[config.mk]
export PLATFORM = ihp-sg13g2
export DESIGN_NAME = stream_mux_flat
export DESIGN_NICKNAME = d
export VERILOG_FILES = /design/src/rtl/stream_mux_if.sv /design/src/rtl/stream_mux.sv /design/src/flat_wrapper.sv
export SDC_FILE = /design/constraint.sdc
export NUM_CORES = 2
export LEC_CHECK = 0
export ABC_AREA = 1
export BUFFER_PORTS_ARGS = -buffer_cell sg13g2_buf_2
export CAP_MARGIN = 20
export CORE_AREA = 22 22 629 632
export DETAILED_ROUTE_END_ITERATION = 10
export DIE_AREA = 0 0 651 654
export GPL_ROUTABILITY_DRIVEN = 0
export PLACE_DENSITY = 0.44
export REMOVE_ABC_BUFFERS = 1
export SLEW_MARGIN = 20
export SYNTH_ARGS = -nofsm -noshare
export SYNTH_HDL_FRONTEND = slang
export SYNTH_SLANG_ARGS = --single-unit
[constraint.sdc]
create_clock -name clk -period 14.3 [get_ports clk]
set_input_delay 0.715 -clock clk [delete_from_list [all_inputs] [get_ports clk]]
set_output_delay 0.715 -clock clk [all_outputs]
set_load 0.01 [all_outputs]
[src/rtl/stream_mux_if.sv]
`default_nettype none
`timescale 1ns/1ps
// ============================================================================
// Module      : stream_mux_if
// Description : Bundle of the handshake and statistics signals of stream_mux.
//               Packet, metadata and user inputs come in; the merged stream
//               and the statistics counters go out.
//               slave  : the mux itself
//               master : the environment around the mux (sources, sink)
// Revision    : 1.0 - initial release
// ============================================================================
interface stream_mux_if #(
  parameter int DATA_W  = 512,
  parameter int EMPTY_W = 6,
  parameter int META_W  = 256
);
  // Packet source
  logic [DATA_W-1:0]  in_pkt_data;
  logic               in_pkt_valid;
  logic               in_pkt_sop;
  logic               in_pkt_eop;
  logic [EMPTY_W-1:0] in_pkt_empty;
  logic               in_pkt_ready;
  // Metadata source, one word per packet
  logic [META_W-1:0]  in_meta_data;
  logic               in_meta_valid;
  logic               in_meta_ready;
  // User source
  logic [DATA_W-1:0]  in_usr_data;
  logic               in_usr_valid;
  logic               in_usr_sop;
  logic               in_usr_eop;
  logic [EMPTY_W-1:0] in_usr_empty;
  logic               in_usr_ready;
  // Merged output
  logic [DATA_W-1:0]  out_data;
  logic               out_valid;
  logic               out_sop;
  logic               out_eop;
  logic [EMPTY_W-1:0] out_empty;
  logic               out_ready;
  logic               out_almost_full;
  // Statistics
  logic [31:0]        stat_pkt_cnt;
  logic [31:0]        stat_usr_cnt;
  logic [31:0]        stat_err_cnt;

  modport slave (
    input  in_pkt_data, in_pkt_valid, in_pkt_sop, in_pkt_eop, in_pkt_empty,
    output in_pkt_ready,
    input  in_meta_data, in_meta_valid,
    output in_meta_ready,
    input  in_usr_data, in_usr_valid, in_usr_sop, in_usr_eop, in_usr_empty,
    output in_usr_ready,
    output out_data, out_valid, out_sop, out_eop, out_empty,
    input  out_ready, out_almost_full,
    output stat_pkt_cnt, stat_usr_cnt, stat_err_cnt
  );

  modport master (
    output in_pkt_data, in_pkt_valid, in_pkt_sop, in_pkt_eop, in_pkt_empty,
    input  in_pkt_ready,
    output in_meta_data, in_meta_valid,
    input  in_meta_ready,
    output in_usr_data, in_usr_valid, in_usr_sop, in_usr_eop, in_usr_empty,
    input  in_usr_ready,
    input  out_data, out_valid, out_sop, out_eop, out_empty,
    output out_ready, out_almost_full,
    input  stat_pkt_cnt, stat_usr_cnt, stat_err_cnt
  );
endinterface
`default_nettype wire

[src/rtl/stream_mux.sv]
`default_nettype none
`timescale 1ns/1ps
// ============================================================================
// Module      : stream_mux
// Description : Merges a packet stream (with one metadata word per packet)
//               and a user stream into one output stream. Every output frame
//               is a header flit (tag + metadata) followed by the payload of
//               one input packet. Round-robin arbitration between sources,
//               single registered output stage, saturating statistics.
// Ports       : clk, rst (async, active-high)
//               bus (stream_mux_if.slave) - all stream and statistics signals
// Revision    : 1.0 - initial release
// ============================================================================
module stream_mux #(
  parameter int DATA_W  = 512,
  parameter int EMPTY_W = 6,
  parameter int META_W  = 256   // must not exceed DATA_W-2
) (
  input  logic          clk,
  input  logic          rst,
  stream_mux_if.slave   bus
);

  typedef enum logic [1:0] {
    S_IDLE     = 2'd0,
    S_PKT_BODY = 2'd1,
    S_USR_BODY = 2'd2
  } state_t;

  localparam logic [1:0] c_TAG_PKT = 2'b01;
  localparam logic [1:0] c_TAG_USR = 2'b10;

  state_t             r_state;
  state_t             w_state_nxt;
  logic               r_last_pkt;   // 1: last grant went to the packet source
  logic               r_first;      // next body flit is the frame's own sop flit

  logic               r_out_valid;
  logic [DATA_W-1:0]  r_out_data;
  logic               r_out_sop;
  logic               r_out_eop;
  logic [EMPTY_W-1:0] r_out_empty;

  logic [31:0]        r_pkt_cnt;
  logic [31:0]        r_usr_cnt;
  logic [31:0]        r_err_cnt;

  logic               w_ld;
  logic               w_pkt_elig, w_usr_elig;
  logic               w_grant_pkt, w_grant_usr;
  logic               w_pkt_acc, w_usr_acc;
  logic               w_pkt_drop, w_usr_drop;
  logic               w_pkt_ready, w_usr_ready, w_meta_ready;
  logic [1:0]         w_err_inc;
  logic [DATA_W-1:0]  w_hdr_pkt, w_hdr_usr;

  assign w_ld       = !r_out_valid || bus.out_ready;
  assign w_pkt_elig = bus.in_pkt_valid && bus.in_pkt_sop && bus.in_meta_valid
                      && !bus.out_almost_full;
  assign w_usr_elig = bus.in_usr_valid && bus.in_usr_sop && !bus.out_almost_full;

  always_comb begin
    w_hdr_pkt                   = '0;
    w_hdr_pkt[DATA_W-1 -: 2]    = c_TAG_PKT;
    w_hdr_pkt[META_W-1:0]       = bus.in_meta_data;
    w_hdr_usr                   = '0;
    w_hdr_usr[DATA_W-1 -: 2]    = c_TAG_USR;
  end

  always_comb begin
    w_state_nxt  = r_state;
    w_grant_pkt  = 1'b0;
    w_grant_usr  = 1'b0;
    w_pkt_acc    = 1'b0;
    w_usr_acc    = 1'b0;
    w_pkt_drop   = 1'b0;
    w_usr_drop   = 1'b0;
    w_pkt_ready  = 1'b0;
    w_usr_ready  = 1'b0;
    w_meta_ready = 1'b0;
    case (r_state)
      S_IDLE: begin
        // A non-sop flit at the head of a source is a framing error: drain it
        // without producing output, independent of the output stage.
        w_pkt_drop  = bus.in_pkt_valid && !bus.in_pkt_sop;
        w_usr_drop  = bus.in_usr_valid && !bus.in_usr_sop;
        w_pkt_ready = w_pkt_drop;
        w_usr_ready = w_usr_drop;
        if (w_ld) begin
          if (w_pkt_elig && (!w_usr_elig || !r_last_pkt)) begin
            w_grant_pkt = 1'b1;
            w_state_nxt = S_PKT_BODY;
          end else if (w_usr_elig) begin
            w_grant_usr = 1'b1;
            w_state_nxt = S_USR_BODY;
          end
        end
        // The sop flit itself stays queued; only the metadata is popped.
        w_meta_ready = w_grant_pkt;
      end
      S_PKT_BODY: begin
        w_pkt_ready = w_ld;
        w_pkt_acc   = w_ld && bus.in_pkt_valid;
        if (w_pkt_acc && bus.in_pkt_eop) w_state_nxt = S_IDLE;
      end
      S_USR_BODY: begin
        w_usr_ready = w_ld;
        w_usr_acc   = w_ld && bus.in_usr_valid;
        if (w_usr_acc && bus.in_usr_eop) w_state_nxt = S_IDLE;
      end
      default: w_state_nxt = S_IDLE;
    endcase
  end

  // A sop inside a body is an error unless it is the frame's own first flit.
  assign w_err_inc = {1'b0, w_pkt_drop} + {1'b0, w_usr_drop}
                   + {1'b0, w_pkt_acc && bus.in_pkt_sop && !r_first}
                   + {1'b0, w_usr_acc && bus.in_usr_sop && !r_first};

  function automatic logic [31:0] sat_add(input logic [31:0] a, input logic [1:0] b);
    logic [32:0] s;
    s = {1'b0, a} + {31'b0, b};
    return s[32] ? 32'hFFFF_FFFF : s[31:0];
  endfunction

  always_ff @(posedge clk or posedge rst) begin
    if (rst) begin
      r_state     <= S_IDLE;
      r_last_pkt  <= 1'b0;
      r_first     <= 1'b0;
      r_out_valid <= 1'b0;
      r_out_data  <= '0;
      r_out_sop   <= 1'b0;
      r_out_eop   <= 1'b0;
      r_out_empty <= '0;
      r_pkt_cnt   <= '0;
      r_usr_cnt   <= '0;
      r_err_cnt   <= '0;
    end else begin
      r_state <= w_state_nxt;
      if (w_grant_pkt) r_last_pkt <= 1'b1;
      else if (w_grant_usr) r_last_pkt <= 1'b0;
      if (w_grant_pkt || w_grant_usr) r_first <= 1'b1;
      else if (w_pkt_acc || w_usr_acc) r_first <= 1'b0;

      if (w_ld) begin
        r_out_valid <= w_grant_pkt || w_grant_usr || w_pkt_acc || w_usr_acc;
        if (w_grant_pkt || w_grant_usr) begin
          r_out_data  <= w_grant_pkt ? w_hdr_pkt : w_hdr_usr;
          r_out_sop   <= 1'b1;
          r_out_eop   <= 1'b0;
          r_out_empty <= '0;
        end else if (w_pkt_acc) begin
          r_out_data  <= bus.in_pkt_data;
          r_out_sop   <= 1'b0;
          r_out_eop   <= bus.in_pkt_eop;
          r_out_empty <= bus.in_pkt_empty;
        end else if (w_usr_acc) begin
          r_out_data  <= bus.in_usr_data;
          r_out_sop   <= 1'b0;
          r_out_eop   <= bus.in_usr_eop;
          r_out_empty <= bus.in_usr_empty;
        end
      end

      r_pkt_cnt <= sat_add(r_pkt_cnt, {1'b0, w_pkt_acc && bus.in_pkt_eop});
      r_usr_cnt <= sat_add(r_usr_cnt, {1'b0, w_usr_acc && bus.in_usr_eop});
      r_err_cnt <= sat_add(r_err_cnt, w_err_inc);
    end
  end

  // Readies are forced low while reset is held.
  assign bus.in_pkt_ready  = w_pkt_ready  && !rst;
  assign bus.in_usr_ready  = w_usr_ready  && !rst;
  assign bus.in_meta_ready = w_meta_ready && !rst;

  assign bus.out_valid    = r_out_valid;
  assign bus.out_data     = r_out_data;
  assign bus.out_sop      = r_out_sop;
  assign bus.out_eop      = r_out_eop;
  assign bus.out_empty    = r_out_empty;
  assign bus.stat_pkt_cnt = r_pkt_cnt;
  assign bus.stat_usr_cnt = r_usr_cnt;
  assign bus.stat_err_cnt = r_err_cnt;

endmodule
`default_nettype wire

[src/flat_wrapper.sv]
// flat-port wrapper written by rule: the top's interface ports become plain ports
module stream_mux_flat 
#(
  parameter int DATA_W  = 512,
  parameter int EMPTY_W = 6,
  parameter int META_W  = 256                              
)
  (clk, rst, bus_in_pkt_data, bus_in_pkt_valid, bus_in_pkt_sop, bus_in_pkt_eop, bus_in_pkt_empty, bus_in_pkt_ready, bus_in_meta_data, bus_in_meta_valid, bus_in_meta_ready, bus_in_usr_data, bus_in_usr_valid, bus_in_usr_sop, bus_in_usr_eop, bus_in_usr_empty, bus_in_usr_ready, bus_out_data, bus_out_valid, bus_out_sop, bus_out_eop, bus_out_empty, bus_out_ready, bus_out_almost_full, bus_stat_pkt_cnt, bus_stat_usr_cnt, bus_stat_err_cnt);
  stream_mux_if #(.DATA_W(DATA_W), .EMPTY_W(EMPTY_W), .META_W(META_W)) bus_i ();
  input  logic clk;
  input  logic rst;
  input wire logic [$bits(bus_i.in_pkt_data)-1:0] bus_in_pkt_data;
  input wire logic [$bits(bus_i.in_pkt_valid)-1:0] bus_in_pkt_valid;
  input wire logic [$bits(bus_i.in_pkt_sop)-1:0] bus_in_pkt_sop;
  input wire logic [$bits(bus_i.in_pkt_eop)-1:0] bus_in_pkt_eop;
  input wire logic [$bits(bus_i.in_pkt_empty)-1:0] bus_in_pkt_empty;
  output wire logic [$bits(bus_i.in_pkt_ready)-1:0] bus_in_pkt_ready;
  input wire logic [$bits(bus_i.in_meta_data)-1:0] bus_in_meta_data;
  input wire logic [$bits(bus_i.in_meta_valid)-1:0] bus_in_meta_valid;
  output wire logic [$bits(bus_i.in_meta_ready)-1:0] bus_in_meta_ready;
  input wire logic [$bits(bus_i.in_usr_data)-1:0] bus_in_usr_data;
  input wire logic [$bits(bus_i.in_usr_valid)-1:0] bus_in_usr_valid;
  input wire logic [$bits(bus_i.in_usr_sop)-1:0] bus_in_usr_sop;
  input wire logic [$bits(bus_i.in_usr_eop)-1:0] bus_in_usr_eop;
  input wire logic [$bits(bus_i.in_usr_empty)-1:0] bus_in_usr_empty;
  output wire logic [$bits(bus_i.in_usr_ready)-1:0] bus_in_usr_ready;
  output wire logic [$bits(bus_i.out_data)-1:0] bus_out_data;
  output wire logic [$bits(bus_i.out_valid)-1:0] bus_out_valid;
  output wire logic [$bits(bus_i.out_sop)-1:0] bus_out_sop;
  output wire logic [$bits(bus_i.out_eop)-1:0] bus_out_eop;
  output wire logic [$bits(bus_i.out_empty)-1:0] bus_out_empty;
  input wire logic [$bits(bus_i.out_ready)-1:0] bus_out_ready;
  input wire logic [$bits(bus_i.out_almost_full)-1:0] bus_out_almost_full;
  output wire logic [$bits(bus_i.stat_pkt_cnt)-1:0] bus_stat_pkt_cnt;
  output wire logic [$bits(bus_i.stat_usr_cnt)-1:0] bus_stat_usr_cnt;
  output wire logic [$bits(bus_i.stat_err_cnt)-1:0] bus_stat_err_cnt;
  assign bus_i.in_pkt_data = bus_in_pkt_data;
  assign bus_i.in_pkt_valid = bus_in_pkt_valid;
  assign bus_i.in_pkt_sop = bus_in_pkt_sop;
  assign bus_i.in_pkt_eop = bus_in_pkt_eop;
  assign bus_i.in_pkt_empty = bus_in_pkt_empty;
  assign bus_in_pkt_ready = bus_i.in_pkt_ready;
  assign bus_i.in_meta_data = bus_in_meta_data;
  assign bus_i.in_meta_valid = bus_in_meta_valid;
  assign bus_in_meta_ready = bus_i.in_meta_ready;
  assign bus_i.in_usr_data = bus_in_usr_data;
  assign bus_i.in_usr_valid = bus_in_usr_valid;
  assign bus_i.in_usr_sop = bus_in_usr_sop;
  assign bus_i.in_usr_eop = bus_in_usr_eop;
  assign bus_i.in_usr_empty = bus_in_usr_empty;
  assign bus_in_usr_ready = bus_i.in_usr_ready;
  assign bus_out_data = bus_i.out_data;
  assign bus_out_valid = bus_i.out_valid;
  assign bus_out_sop = bus_i.out_sop;
  assign bus_out_eop = bus_i.out_eop;
  assign bus_out_empty = bus_i.out_empty;
  assign bus_i.out_ready = bus_out_ready;
  assign bus_i.out_almost_full = bus_out_almost_full;
  assign bus_stat_pkt_cnt = bus_i.stat_pkt_cnt;
  assign bus_stat_usr_cnt = bus_i.stat_usr_cnt;
  assign bus_stat_err_cnt = bus_i.stat_err_cnt;
  stream_mux #(.DATA_W(DATA_W), .EMPTY_W(EMPTY_W), .META_W(META_W)) u_core (.clk(clk), .rst(rst), .bus(bus_i));
endmodule
==> results.sh <==
export IMPL_nNetsFinal=6970
export IMPL_end_kind="register"
export IMPL_hp_start="u_core.bus.out_data[311]"
export IMPL_hp_class="reg -> reg"
export IMPL_die_y_microns=654
export IMPL_cts_resized_gates=0
export IMPL_dr_wl_metal4_microns=10500
export IMPL_vdd_drop_max_v=0.00183
export IMPL_hold_end="u_core.bus.out_data[311]"
export IMPL_finClkSkew_ns=0.0227
export IMPL_die_w_microns=651
export IMPL_dieArea_sq_um=426000
export IMPL_slew_viol_final=0
export IMPL_wirelength_microns=362000
export IMPL_avgViaCountPerCell=6.33
export IMPL_layout_min_cycle_time_ns=3.69
export IMPL_core_area_sq_um=369000
export IMPL_netlist_cell_type_count=31
export IMPL_r2r_setup_slack_ns=10.68
export IMPL_critPathMostFrequentCell="nand2_1"
export IMPL_slew_headroom=0.816
export IMPL_synth_area_sq_um=55700
export IMPL_fin_util=0.214
export IMPL_setup_tns_ns=0
export IMPL_path_cells="buf_2 > inv_1 > nand2_1 > nand2_1 > nor3_2 > nand2_2 > nor3_2 > nand2_1 > nor2b_2 > nand4_1 > nor4_2 > nand4_1 > nor2_2 > nand2_1 > nor2b_2 > nand2_2 > nor2_2 > nand4_1 > nor3_2 > nand2_1 > buf_1 > buf_1 > o21ai_1"
export IMPL_finalCritPeriodShare=0.258
export IMPL_wl_per_cell_microns=63.7
export IMPL_p_leak_nw=18500
export IMPL_portBuffers=1922
export IMPL_syn_area_per_cell_sq_um=16.2
export IMPL_place_ws_ns=10.26
export IMPL_max_slew_worst_pin_slew_ns=0.462
export IMPL_clk_latency_ns=0.38
export IMPL_tritoncts="done"
export IMPL_num_vias=36000
export IMPL_start_kind="primary input"
export IMPL_required_ns=14.55
export IMPL_worstPathArrival_ns=3.94
export IMPL_cts_num_sinks=620
export IMPL_status="finished, violations left"
export IMPL_drt_iter0_drc=2234
export IMPL_grt_first_pass_wirelength_microns=447000
export IMPL_overflow=0
export IMPL_ios=1923
export IMPL_drv_fanout=3
export IMPL_cts_root_buf="buf_16"
export IMPL_yosysWarnings=1
export IMPL_grt_max_degree=17
export IMPL_grt_pass1_vias=36900
export IMPL_yosys_register_bits=620
export IMPL_worstReg2RegStart="u_core.r_state[1]"
export IMPL_p_per_area_nw_per_um2=89.8
export IMPL_dr_pass1_iters=4
export IMPL_reg2reg_to="u_core.bus.stat_usr_cnt[5]"
export IMPL_ant_nets=0
export IMPL_taps=0
export IMPL_cts_setup_buffers=0
export IMPL_fin_ws_ns=10.61
export IMPL_crit_type="in -> reg"
export IMPL_clk_pin_slew_ns=0.03
export IMPL_critPathMaxFanout=8
export IMPL_finalHoldViolCount=0
export IMPL_rsz0062_at_grt="no"
export IMPL_worst_path_largest_cell_delay_ns=0.38
export IMPL_fmax_ghz=0.271
export IMPL_layout_drive_gt1_share=0.364
export IMPL_wl_metal2_microns=171000
export IMPL_detail_route_drc_violations=0
export IMPL_numCtsBuffers=95
export IMPL_grtUsageTotal=0.105
export IMPL_place_area_sq_um=74400
export IMPL_area_growth_pct=41.6
export IMPL_rows=161
export IMPL_ys_seq_area_frac=0.545
export IMPL_metal3WireLength_microns=177000
export IMPL_clock_path_buffers=3
export IMPL_drv_cap=0
export IMPL_setup_viol=0
export IMPL_hold_buffers=0
export IMPL_design_area_sq_um=78900
export IMPL_r2r_cells=22
export IMPL_crit_slowest_cell="nand4_1"
export IMPL_syn_inst=3448
export IMPL_violations="fanout limit"
export IMPL_antenna_found_initial=42
export IMPL_dp_hpwl_microns=328000
export IMPL_start_util=0.151
export IMPL_hold_depth=2
export IMPL_whs_ns=0.286
export IMPL_h_tree_depth=4
[final cells by class]
| class | instances | area, sq um |
|---|---|---|
| inverter | 85 | 488 |
| clock inverter | 1 | 5.44 |
| sequential | 620 | 30400 |
| timing repair buffer | 2417 | 21000 |
| multi-input combinational | 2448 | 22500 |
| clock buffer | 98 | 4420 |
| fill | 26600 | 290000 |
| antenna | 13 | 70.8 |
[stage by stage]
step                total power [mW]  instances
floorplan                       4.82       3153
global placement                5.57       5570
detailed placement              5.57       5570
CTS                             7.15       5669
global route                    7.41       5673
finish                          7.09       5682
[worst max-delay path, delay by kind of cell]
kind	cells	cell delay, ns
compound gates	1	0.06
buf+inv	4	0.49
simple gates	18	2.66
[cells in the mapped netlist]
master / instances / area, sq um
and2_1: 5 / 45.4
xor2_1: 1 / 14.5
a21oi_2: 2 / 29.0
buf_4: 4 / 58.1
nor2b_2: 3 / 38.1
a21o_1: 1 / 12.7
nor3_1: 7 / 63.5
nand2_2: 14 / 152
buf_1: 277 / 2010
nand3b_1: 2 / 25.4
a22oi_1: 256 / 2780
mux2_1: 20 / 363
nor4_2: 1 / 21.8
nand4_1: 21 / 229
nor2b_1: 7 / 63.5
nand2b_1: 509 / 4620
xnor2_1: 31 / 450
buf_8: 6 / 142
nor2_1: 70 / 508
nor2_2: 6 / 65.3
nand2_1: 356 / 2580
inv_8: 2 / 36.3
inv_1: 83 / 452
nand3_1: 21 / 191
nor3_2: 18 / 294
and3_1: 2 / 25.4
o21ai_1: 1053 / 9550
dfrbpq_1: 620 / 30400
a21oi_1: 42 / 381
buf_16: 2 / 90.7
buf_2: 6 / 54.4
[worst max path at each step]
| stage | startpoint | end | slack, ns | cells after the start |
|---|---|---|---|---|
| after floorplan | bus_out_ready | u_core.bus.out_data[238] | -21.22 | 10 |
| after global placement | bus_in_usr_valid | u_core.bus.out_data[86] | 10.36 | 21 |
| after detailed placement | bus_out_ready | u_core.bus.stat_usr_cnt[5] | 10.26 | 23 |
| after CTS | u_core.r_state[1] | u_core.bus.stat_usr_cnt[19] | 10.71 | 22 |
| after global routing | u_core.r_state[1] | u_core.bus.stat_err_cnt[6] | 10.42 | 20 |
| final | bus_out_ready | u_core.bus.stat_usr_cnt[5] | 10.61 | 23 |
[per-layer routing]
layer | global-route usage | share of wire | up-vias
Metal1 | - | - | 16900
Metal4 | 0.00420 | 0.029 | 127
Metal3 | 0.187 | 0.49 | 1086
Metal5 | 0.00297 | 0.0093 | -
Metal2 | 0.228 | 0.47 | 17800
[registers in the layout, indices dropped and copies added (netlist names)]
register / flops
u_core.bus.out_data: 512
u_core.bus.out_empty: 6
u_core.bus.out_eop: 1
u_core.bus.out_valid: 1
u_core.bus.stat_err_cnt: 32
u_core.bus.stat_pkt_cnt: 32
u_core.bus.stat_usr_cnt: 32
u_core.r_first: 1
u_core.r_last_pkt: 1
u_core.r_state: 2
[report_power, final]
group / switching (mW) / internal [mW] / total [mW]
registers: 0.279 / 3.14 / 3.42
clock network: 0.579 / 0.991 / 1.59
logic: 1.40 / 0.681 / 2.08
[cells in the final DEF, fill, tap and decap left out]
cell       count
buf_2       1922
o21ai_1     1053
dfrbpq_1     620
nand2b_1     509
buf_1        495
nand2_1      356
a22oi_1      256
buf_16        97
inv_1         84
nor2_1        70
a21oi_1       42
xnor2_1       31
nand4_1       21
nand3_1       21
mux2_1        20
nor3_2        18
nand2_2       14
antennanp     13
nor3_1         7
nor2b_1        7
nor2_2         6
and2_1         5
nor2b_2        3
nand3b_1       2
and3_1         2
a21oi_2        2
inv_8          2
xor2_1         1
nor4_2         1
a21o_1         1
buf_8          1
[kinds of logic (layout without fill, tap and decap cells)]
| logic type | count (synthesis) | count (layout) | synth area share |
|---|---|---|---|
| AOI/OAI and AO/OA | 1354 | 1354 | 0.229 |
| buffers and inverters | 380 | 2601 | 0.0510 |
| DFF | 620 | 620 | 0.545 |
| other | 0 | 13 | 0 |
| xor gates and xnor gates | 32 | 32 | 0.00834 |
| and+or+nand+nor | 1042 | 1042 | 0.160 |
| muxes | 20 | 20 | 0.00651 |
Power figures use the tool's default switching activity.
